## config.mk

```make
export PLATFORM = ihp-sg13g2
export DESIGN_NAME = hazard_ctrl
export DESIGN_NICKNAME = d
export VERILOG_FILES = /design/src/rtl/hazard_ctrl.sv
export SDC_FILE = /design/constraint.sdc
export NUM_CORES = 1
export LEC_CHECK = 0
export BUFFER_PORTS_ARGS = -buffer_cell sg13g2_buf_4
export CAP_MARGIN = 25
export CORE_ASPECT_RATIO = 1.25
export CORE_MARGIN = 30
export CORE_UTILIZATION = 50
export DETAILED_ROUTE_END_ITERATION = 10
export PLACE_DENSITY = 0.74
export SYNTH_ARGS = -nofsm -noshare
export SYNTH_HDL_FRONTEND = slang
export SYNTH_SLANG_ARGS = --single-unit
```

## constraint.sdc

```tcl
create_clock -name clk -period 1.3 [get_ports clk]
set_input_delay 0.065 -clock clk [delete_from_list [all_inputs] [get_ports clk]]
set_output_delay 0.065 -clock clk [all_outputs]
set_load 0.02 [all_outputs]
```

## src/rtl/hazard_ctrl.sv

```systemverilog
// Hazard controller for the 5-stage RV32I pipeline: load-use stall, branch flush,
// ID operand forwarding selects and MEM store-data forwarding.
module hazard_ctrl #(
  parameter int RW = 5
) (
  input  logic          clk,
  input  logic          rst,
  input  logic [RW-1:0] rs1_ID,
  input  logic [RW-1:0] rs2_ID,
  input  logic [RW-1:0] rd_ID,
  input  logic          rs1use_ID,
  input  logic          rs2use_ID,
  input  logic [1:0]    optype_ID,
  input  logic          Branch_ID,
  input  logic          mem_stall,
  output logic          PC_EN_IF,
  output logic          reg_FD_EN,
  output logic          reg_FD_flush,
  output logic          reg_DE_EN,
  output logic          reg_DE_flush,
  output logic          reg_EM_EN,
  output logic          reg_MW_EN,
  output logic [1:0]    fwd_rs1,
  output logic [1:0]    fwd_rs2,
  output logic          fwd_ls
);

  localparam logic [1:0] OP_NONE  = 2'd0;
  localparam logic [1:0] OP_ALU   = 2'd1;
  localparam logic [1:0] OP_LOAD  = 2'd2;
  localparam logic [1:0] OP_STORE = 2'd3;

  logic [1:0]    r_optype_EX, r_optype_MEM, r_optype_WB;
  logic [RW-1:0] r_rd_EX, r_rd_MEM, r_rd_WB;
  logic [RW-1:0] r_rs2_EX, r_rs2_MEM;

  logic w_ex_rs1, w_ex_rs2, w_mem_rs1, w_mem_rs2;
  logic w_load_use;

  // x0 is hardwired, so a producer targeting it never matches a consumer.
  function automatic logic writes_reg(input logic [1:0] op, input logic [RW-1:0] rd,
                                      input logic [RW-1:0] r);
    return ((op == OP_ALU) || (op == OP_LOAD)) && (rd == r) && (r != '0);
  endfunction

  // An EX load hit selects the regfile: the load-use stall hides that cycle.
  function automatic logic [1:0] fwd_sel(input logic use_r, input logic ex_hit,
                                         input logic mem_hit, input logic [1:0] op_ex,
                                         input logic [1:0] op_mem);
    logic [1:0] sel;
    sel = 2'd0;
    if (use_r) begin
      if (ex_hit)       sel = (op_ex == OP_ALU) ? 2'd1 : 2'd0;
      else if (mem_hit) sel = (op_mem == OP_ALU) ? 2'd2 : 2'd3;
    end
    return sel;
  endfunction

  assign w_ex_rs1  = writes_reg(r_optype_EX,  r_rd_EX,  rs1_ID);
  assign w_ex_rs2  = writes_reg(r_optype_EX,  r_rd_EX,  rs2_ID);
  assign w_mem_rs1 = writes_reg(r_optype_MEM, r_rd_MEM, rs1_ID);
  assign w_mem_rs2 = writes_reg(r_optype_MEM, r_rd_MEM, rs2_ID);

  // Store data hazards on an EX load are patched in MEM through fwd_ls instead.
  assign w_load_use = (r_optype_EX == OP_LOAD) &&
                      ((rs1use_ID && w_ex_rs1) ||
                       (rs2use_ID && (optype_ID != OP_STORE) && w_ex_rs2));

  assign fwd_rs1 = fwd_sel(rs1use_ID, w_ex_rs1, w_mem_rs1, r_optype_EX, r_optype_MEM);
  assign fwd_rs2 = fwd_sel(rs2use_ID, w_ex_rs2, w_mem_rs2, r_optype_EX, r_optype_MEM);
  assign fwd_ls  = (r_optype_MEM == OP_STORE) && (r_optype_WB == OP_LOAD) &&
                   (r_rd_WB != '0) && (r_rd_WB == r_rs2_MEM);

  always_comb begin
    PC_EN_IF     = 1'b1;
    reg_FD_EN    = 1'b1;
    reg_FD_flush = 1'b0;
    reg_DE_EN    = 1'b1;
    reg_DE_flush = 1'b0;
    reg_EM_EN    = 1'b1;
    reg_MW_EN    = 1'b1;
    if (mem_stall) begin
      PC_EN_IF  = 1'b0;
      reg_FD_EN = 1'b0;
      reg_DE_EN = 1'b0;
      reg_EM_EN = 1'b0;
      reg_MW_EN = 1'b0;
    end else if (w_load_use) begin
      PC_EN_IF     = 1'b0;
      reg_FD_EN    = 1'b0;
      reg_DE_flush = 1'b1;
    end else begin
      reg_FD_flush = Branch_ID;
    end
  end

  always_ff @(posedge clk or posedge rst) begin
    if (rst) begin
      r_optype_EX  <= OP_NONE;
      r_rd_EX      <= '0;
      r_rs2_EX     <= '0;
      r_optype_MEM <= OP_NONE;
      r_rd_MEM     <= '0;
      r_rs2_MEM    <= '0;
      r_optype_WB  <= OP_NONE;
      r_rd_WB      <= '0;
    end else if (!mem_stall) begin
      r_optype_MEM <= r_optype_EX;
      r_rd_MEM     <= r_rd_EX;
      r_rs2_MEM    <= r_rs2_EX;
      r_optype_WB  <= r_optype_MEM;
      r_rd_WB      <= r_rd_MEM;
      if (w_load_use) begin
        r_optype_EX <= OP_NONE;
        r_rd_EX     <= '0;
        r_rs2_EX    <= '0;
      end else begin
        r_optype_EX <= optype_ID;
        r_rd_EX     <= rd_ID;
        r_rs2_EX    <= rs2_ID;
      end
    end
  end

endmodule

```

==> Word-level counts from Yosys, hierarchy flattened <==
Index checks and enable logic that the tools add are counted.
W data, S select, Z words.
{ "totals": {"ram_bits": 0, "output_inout_bits": 12, "input_bits": 23, "mem_count": 0, "word_cells": 59, "latchBits": 0, "reg_bits": 31, "mem_bits_ro": 0} }
{ "classes": {"reduce_logical": 21, "muxes": 18, "div_mod_pow": 0, "shift": 0, "multipliers": 0, "n_eq_ne": 12, "add_sub_neg": 0, "bitwise_logic": 0, "n_lt_le_gt_ge": 0} }
{ "op_table": {"columns": ["operator", "n"], "rows": [
  ["$eq A5 B5 Y1", 5],
  ["$logic_and A1 B1 Y1", 15],
  ["$reduce_bool A5 Y1", 3],
  ["$mux W2", 7],
  ["$mux W5", 2],
  ["$mux W1", 9],
  ["$eq A2 B2 Y1 const B", 4],
  ["$eq A2 B1 Y1 const B", 2],
  ["$logic_or A1 B1 Y1", 3],
  ["$ne A2 B2 Y1 const B", 1]
]} }

==> Logic depth before layout (Yosys ltp) <==
Gate-level depths: netlist of the first run.
{ "depth": {"word_depth": 9, "ltp_mapped": 7, "ltp_nobuf": 5} }

==> Worst setup path after synthesis of the first run <==
No wires, ideal clock.
{ "synth_path": {"path_kind": "register to output", "startpoint": "register r_optype_EX[1]", "endpoint": "output reg_FD_EN", "t_arrival_ps": 1078, "path_stages_with_launch": 8, "slack_ps": 157, "n_path_buf": 2, "path_cell_list": "dfrbpq_1 > xnor2_1 > nor4_2 > and4_1 > nand2b_2 > buf_8 > nor2_1 > buf_1"} }
{ "synth_via": {"elab_chain_cells": 9, "elab_cells_between_ends": 13, "classes_between": "eq/ne (2); mux (2); reduce/logical (9)"} }
{ "synth_rtl": {"columns": ["item", "line_no", "source"], "rows": [
  ["start, declared", "33", "logic [1:0] r_optype_EX, r_optype_MEM, r_optype_WB;"],
  ["start signal, assigned", "118", "r_optype_EX <= optype_ID;"],
  ["$eq A2 B1 Y1 / $eq A2 B2 Y1 (equally long branches)", "43, 65", null],
  ["$logic_or A1 B1 Y1", "43", "return ((op == OP_ALU) || (op == OP_LOAD)) && (rd == r) && (r != '0);"],
  ["$logic_and A1 B1 Y1 (2 in series)", "43", null],
  ["$logic_and A1 B1 Y1, on equally long branches", "66, 67", null],
  ["$logic_or A1 B1 Y1", "66", "((rs1use_ID && w_ex_rs1) ||"],
  ["$logic_and A1 B1 Y1 *", "65", "assign w_load_use = (r_optype_EX == OP_LOAD) &&"],
  ["$mux W1 * (2 in series)", null, null],
  ["end, declared", "17", "output logic reg_FD_EN,"]
]} }
Mark *: on every way between the ends. The rest lies on a longest branch, timed or not.

==> Worst setup path in the final report of the first run <==
{ "layout_path": {"startpoint": "register r_rd_EX[4]", "endpoint": "output reg_FD_EN"} }
{ "layout_via": {"elab_chain_cells": 8, "elab_cells_between_ends": 12, "classes_between": "eq/ne (2); mux (2); reduce/logical (8)"} }
{ "layout_rtl": {"columns": ["item", "line_no", "source"], "rows": [
  ["start, declared", "34", "logic [RW-1:0] r_rd_EX, r_rd_MEM, r_rd_WB;"],
  ["start signal, assigned", "119", "r_rd_EX <= rd_ID;"],
  ["$eq A5 B5 Y1", "43", null],
  ["$logic_and A1 B1 Y1 (2 in series)", "43", null],
  ["$logic_and A1 B1 Y1, on equally long branches", "66, 67", null],
  ["$logic_or A1 B1 Y1 *", "66", null],
  ["$logic_and A1 B1 Y1 *", "65", null],
  ["$mux W1 *", "88", "end else if (w_load_use) begin"],
  ["$mux W1 *", "82", "if (mem_stall) begin"]
]} }
Marks and branches as above.

==> summary.md, run 1 <==
| Metric | Value |
|---|---|
| Outcome | `completed` |
| Largest net degree at the start of global routing | `9` |
| Post-Syn Instances | `172` |
| Total track usage | `4.474%` |
| TritonCTS Buffers | `9` |
| Final Wtd Congestion | `0.5084` |
| Metal4 WL | `255 um` |
| Setup CP Type | `reg2out` |
| Max-fanout violation count | `0` |
| WL/cell | `26.46 um` |
| Post-Layout Cell Count | `240` |
| Vias per cell | `6.133` |
| Total number of vias | `1472` |
| Initial core utilization | `50.80%` |
| Port buffer count | `34` |
| Clock slew seen by the registers of the worst setup and hold paths | `0.04 ns` |
| Synth warnings | `1` |
| Total wire length | `6.350 mm` |
| Initial antenna violation count | `0` |
| Rows | `23` |
| Hold Vio Cnt, Final | `0` |
| DP Area | `3611 sq um` |
| Final setup viols | `0` |
| Unrepaired setup endpoints after global routing | `yes` |
| Number of synthesized register bits | `31` |
| Placeable Area | `6093 sq um` |
| Worst min path class | `in2reg` |
| Final layout net count | `264` |
| Avg Cell Area, Syn | `18.00 sq um` |
| I/O pin count | `35` |
| Final Skew | `0.004429 ns` |
| Setup WS post-layout | `0.03519 ns` |
| Synthesized Nets | `195` |
| Worst Max-Slew Pin Slew | `0.2305 ns` |
| Die H | `148.0 um` |
| Switch Pwr | `0.4356 mW` |
| Metal2 Wirelength | `3.694 mm` |
| CP endpoint kind | `primary output` |
| Vias in the first global route | `1399` |
| Switch share | `18.73%` |
| Drt drc | `0` |
| Distinct cell type count of the synthesized netlist | `26` |
| TritonRoute pass-1 iters | `4` |
| Post-CTS Hold Fix Bufs | `0` |
| Max Fclk | `790.6 MHz` |
| Routed Antenna Nets | `0` |
| Register area share after synthesis | `49.06%` |
| Combinational power share | `15.0%` |
| Sequential share of power | `65.0%` |
| DRT iter0 DRCs | `73` |
| Chip width | `130.4 um` |
| Die Area | `19290 sq um` |
| N_diodes | `0` |
| Synthesized area | `3095 sq um` |
| Crit path max fanout | `4` |
| Fin. max-slew vios | `0` |
| N_taps | `0` |
| Area delta synth->final | `28.90%` |
| First-pass GRT wire length | `9.331 mm` |
| Metal3 Routed Length | `2.401 mm` |
| Detailed Place HPWL | `4.935 mm` |
| Inst Count DP | `211` |
| Max-cap violation count | `0` |
| Clk buf depth | `2` |
| CP Cell Sequence | `xor2_1, nor4_2, and4_1, nand2b_2, nor2_2, buf_4` |
| Relative slew slack | `90.81%` |
| CTS H-Tree Depth | `3` |
| Pre-CTS setup slack | `0.08303 ns` |
| TritonCTS clock tree | `built` |
| Pint | `1.890 mW` |
| Worst endpoint data arrival time | `1.20 ns` |
| Clk root buf | `buf_4` |
| Peak VDD IR | `4.720 mV` |
| CTS Sinks | `31` |
| Tmin final | `1.265 ns` |
| Grt ovf | `0` |
| Power Dens Cells | `582.9 nW/um^2` |
| Share of layout cells above drive strength 1 | `30.42%` |
| Startpoint Class | `flop` |
| P_leak | `161.0 nW` |
| CP max-delay cell | `and4_1` |
| Worst-Skew Late Latency | `0.22 ns` |
| Period utilization | `97.29%` |
| Worst path max stage delay | `0.22 ns` |
| Clock power frac | `20.0%` |
| Worst Path Required | `1.24 ns` |
| Fin area | `3990 sq um` |
cells in the mapped netlist:
cell type | n | share of area, %
dfrbpq_1 | 31 | 49
nand2_1 | 28 | 6.6
mux2_1 | 19 | 11
xor2_1 | 16 | 7.5
o21ai_1 | 12 | 3.5
buf_1 | 8 | 1.9
xnor2_1 | 8 | 3.8
nor4_1 | 7 | 2.5
a21oi_1 | 5 | 1.5
inv_1 | 5 | 0.88
nand3_1 | 5 | 1.5
nor2_1 | 5 | 1.2
nor3_1 | 4 | 1.2
and4_1 | 2 | 0.94
nand2b_1 | 2 | 0.59
nand3b_1 | 2 | 0.82
nand4_1 | 2 | 0.70
nor2b_1 | 2 | 0.59
or2_1 | 2 | 0.59
a221oi_1 | 1 | 0.47
and2_1 | 1 | 0.29
and3_1 | 1 | 0.41
buf_8 | 1 | 0.76
mux2_2 | 1 | 0.64
nand2b_2 | 1 | 0.47
nor4_2 | 1 | 0.70
timing repair:
action	CTS	global route
setup endpoints to repair	5	18
pin swaps	4	16
gates resized for setup	6	20
setup buffers	4	15
power groups by stage:
stage / Clock, mW / Combinational (mW) / Sequential (mW)
floorplan: 0 / 0.208 / 1.49
global placement: 0 / 0.297 / 1.52
detailed placement: 0 / 0.303 / 1.52
CTS: 0.476 / 0.313 / 1.51
global route: 0.522 / 0.377 / 1.52
finish: 0.465 / 0.348 / 1.51
flip-flops by register name, indices dropped and copies added, names as in the netlist:
name,cells
r_rd_EX,5
r_rd_MEM,5
r_rd_WB,5
r_rs2_EX,5
r_rs2_MEM,5
r_optype_EX,2
r_optype_MEM,2
r_optype_WB,2
metrics by stage:
step	hold WS (ns)	TNS [ns]	utilization (%)	total power, mW
floorplan	0.1739	0	-	1.700
finish	0.01731	0	65.49	2.326
CTS	0.009254	0	62.57	2.299
global route	0.002981	-0.3475	65.49	2.422
global placement	0.2454	0	59.26	1.812
detailed placement	0.2444	0	59.26	1.822
worst max-delay path, delay by kind of cell (launching register included):
| kind | cells | cell delay (ns) |
|---|---|---|
| xor+xnor | 1 | 0.12 |
| buf+inv | 1 | 0.09 |
| flops | 1 | 0.20 |
| simple gates | 4 | 0.56 |
final timing paths:
check                            start          end  slack, ns  cells after the start
setup / recovery            r_rd_EX[4]    reg_FD_EN       0.04                      6
hold / removal                rd_ID[3]   r_rd_EX[3]       0.02                      3
setup reg to reg            r_rd_EX[4]  r_rs2_EX[2]       0.05                      7
hold reg to reg            r_rs2_EX[3]  r_rs2_EX[3]       0.29                      2
max in group asynchronous          rst   r_rd_WB[1]       0.85                      3
min in group asynchronous          rst  r_rs2_EX[1]       0.15                      2
routing by layer:
metal | part of all wire, % | up-vias | track usage (%)
Metal2 | 58 | 666 | 12.56
Metal5 | 0 | - | 0
Metal4 | 4.0 | 0 | 0.07193
Metal3 | 38 | 57 | 6.121
Metal1 | - | 749 | -
final cells by class:
cell class / instances / area [sq um]
inverter: 5 / 27.22
clock inverter: 1 / 5.443
clock buffer: 9 / 130.6
fill: 288 / 2103
timing repair buffer: 67 / 751.2
sequential: 31 / 1540
multi-input combinational: 127 / 1535
logic make-up (layout without fill, tap and decap cells):
kind of cell | count (synthesis) | in the layout | synth area share, %
AND/OR/NAND/NOR | 65 | 65 | 18.93
buffers and inverters | 14 | 82 | 3.517
multiplexers | 20 | 20 | 11.78
flip-flops | 31 | 31 | 49.06
XOR/XNOR | 24 | 24 | 11.25
AO/OA/AOI/OAI | 18 | 18 | 5.451
layout by cell type, fill, tap and decap left out, drive strengths merged:
cell	count
a21oi	5
a221oi	1
and2	1
and3	1
and4	2
buf	76
dfrbpq	31
inv	6
mux2	20
nand2	28
nand2b	3
nand3	5
nand3b	2
nand4	2
nor2	5
nor2b	2
nor3	4
nor4	8
o21ai	12
or2	2
xnor2	8
xor2	16
Power figures use the tool's default switching activity.
==> inputs of run 2 (changes only) <==
- HOLD_SLACK_MARGIN: unset -> 0.02
==> run 2 against run 1 <==
  * Power up 0.29%
  * Setup slack worse by 0.011 ns
  * Register-to-register slack hardly changed
  * Largest cell class unchanged
  * Largest power group unchanged
  * Highest routed layer unchanged
==> summary.md, run 2 (synthesis gave the netlist of run 1 again) <==
| Metric | Value |
|---|---|
| Power Dens Cells | `575.2 nW/um^2 (-1.3%)` |
| CTS Sinks | `31 (unchanged)` |
| Largest net degree at the start of global routing | `9 (unchanged)` |
| Outcome | `completed` |
| Clock slew seen by the registers of the worst setup and hold paths | `0.04 ns (about the same)` |
| Share of layout cells above drive strength 1 | `29.92% (-0.50 points)` |
| Total wire length | `6.404 mm (+0.85%)` |
| Vias in the first global route | `1418 (+1.4%)` |
| Port buffer count | `34 (unchanged)` |
| Vias per cell | `5.980 (-2.5%)` |
| CTS H-Tree Depth | `3 (unchanged)` |
| Worst Path Required | `1.24 ns (about the same)` |
| DRT iter0 DRCs | `97 (+33%)` |
| Routed Antenna Nets | `0 (unchanged)` |
| Total number of vias | `1459 (-0.88%)` |
| Initial antenna violation count | `0 (unchanged)` |
| Clk buf depth | `2 (unchanged)` |
| R2R Setup Slk | `0.05 ns (about the same)` |
| Die H | `148.0 um (unchanged)` |
| TritonRoute pass-1 iters | `4 (unchanged)` |
| Metal3 Routed Length | `2.421 mm (+0.83%)` |
| CP Cell Sequence | `xor2_1, nor4_2, and4_1, nand2b_2, nor2_2, buf_4` |
| Most common cell after layout, fill and taps aside | `buf_4` |
| Detailed Place HPWL | `4.935 mm (unchanged)` |
| TritonCTS clock tree | `built` |
| Die Area | `19290 sq um (unchanged)` |
| Max-cap violation count | `0 (unchanged)` |
| Fin. max-slew vios | `0 (unchanged)` |
| Period utilization | `98.18% (+0.88 points)` |
| Tmin final | `1.276 ns (+0.01149 ns)` |
| Max Fclk | `783.5 MHz (-0.90%)` |
| Hold Vio Cnt, Final | `0 (unchanged)` |
| Setup CP Type | `reg2out` |
| Setup TNS | `0 ns (unchanged)` |
| Worst min path class | `in2reg` |
| Rows | `23 (unchanged)` |
| Final Skew | `0.004058 ns (-0.0003714 ns)` |
| Final Wtd Congestion | `0.5084 (unchanged)` |
| Area of the multi-input gates | `1535 sq um (unchanged)` |
| Initial core utilization | `50.80% (unchanged)` |
| Final setup viols | `0 (unchanged)` |
| Max-fanout violation count | `0 (unchanged)` |
| N_taps | `0 (unchanged)` |
| CP max-delay cell | `and4_1` |
| Startpoint Class | `flop` |
| Power consumption | `2.332 mW (+0.29%)` |
| N_diodes | `0 (unchanged)` |
| Worst endpoint data arrival time | `1.21 ns (about the same)` |
| I/O pin count | `35 (unchanged)` |
| Metal4 WL | `268 um (+5.1%)` |
| P_leak | `159.1 nW (-1.2%)` |
| Total track usage | `4.521% (+0.046 points)` |
| Final layout net count | `268 (+1.5%)` |
| Crit path max fanout | `4 (unchanged)` |
| Reg area | `1540 sq um (unchanged)` |
| Placeable Area | `6093 sq um (unchanged)` |
| Area delta synth->final | `31.01%` |
| Relative slew slack | `90.84% (about the same)` |
| Metal2 Wirelength | `3.713 mm (+0.51%)` |
| Commonest non-fill, non-tap cells in the layout | `buf_4, nand2_1, buf_1` |
| Worst Max-Slew Pin Slew | `0.2297 ns (-0.0008883 ns)` |
| Chip width | `130.4 um (unchanged)` |
| Inst Count DP | `211 (unchanged)` |
| TritonCTS Buffers | `9 (unchanged)` |
| Worst path max stage delay | `0.23 ns (about the same)` |
| Post-Layout Cell Count | `244 (+1.7%)` |
| Clk root buf | `buf_4` |
| Worst-Skew Late Latency | `0.22 ns (about the same)` |
| Grt ovf | `0 (unchanged)` |
| First-pass GRT wire length | `9.439 mm (+1.2%)` |
| Peak VDD IR | `4.828 mV (+2.3%)` |
| Drt drc | `0 (unchanged)` |
| Unrepaired setup endpoints after global routing | `yes` |
| WL/cell | `26.25 um (-0.80%)` |
| CP endpoint kind | `primary output` |
| Fillers | `281 (-2.4%)` |
## run 2: changes by cell type in the layout (fill, tap and decap cells not counted)
cell | before | now
dlygate4sd3_1 | 0 | 4
## run 2: critical path, delay by kind of cell (launching register included)
kind	cells	cell delay, ns
and+or+nand+nor	4	0.58
DFF	1	0.20
xor gates and xnor gates	1	0.12
buffers and inverters	1	0.09
## run 2: power breakdown
group	internal, mW	switching (mW)	total [mW]
Combinational	0.203	0.153	0.356
Sequential	1.44	0.0732	1.51
Clock	0.254	0.210	0.464
## run 2: cell type report
cell class | instances | area share [%]
clock buffer | 9 | 3.221
clock inverter | 1 | 0.1342
inverter | 5 | 0.6711
multi-input combinational | 127 | 37.85
sequential | 31 | 37.99
timing repair buffer | 71 | 20.13
## run 2: path summary, 6_finish.rpt
path,start,to,depth (start not counted)
worst min register to register,r_rs2_EX[3],r_rs2_EX[3],2
max in group asynchronous,rst,r_rd_WB[1],3
worst max register to register,r_rd_EX[4],r_rs2_EX[2],7
worst max-delay path,r_rd_EX[4],reg_FD_EN,6
worst min-delay path,rs2_ID[3],r_rs2_EX[3],3
min in group asynchronous,rst,r_rs2_EX[1],2
## run 2: stage by stage
stage | setup slack, ns | hold slack [ns] | cell area [sq um] | utilization (%)
final | 0.02369 | 0.03751 | 4055 | 66.56
after global routing | -0.06928 | 0.02278 | 4055 | 66.56
after CTS | 0.01164 | 0.02126 | 3861 | 63.37
after detailed placement | 0.08303 | 0.2444 | 3611 | 59.26
after global placement | 0.1285 | 0.2454 | 3611 | 59.26
after floorplan | 0.1565 | 0.1739 | 3095 | -
## run 2: what timing repair did
item	in CTS	in global routing
gates resized for setup	6	20
pin swaps	4	16
hold buffers	3	1
hold endpoints to repair	3	1
setup buffers	4	15
setup endpoints to repair	5	18
## run 2: layer usage
metal / GRT usage (%) / share of wire [%]
Metal2: 12.68 / 58
Metal3: 6.139 / 38
Metal5: 0 / 0
Metal4: 0.1439 / 4.2
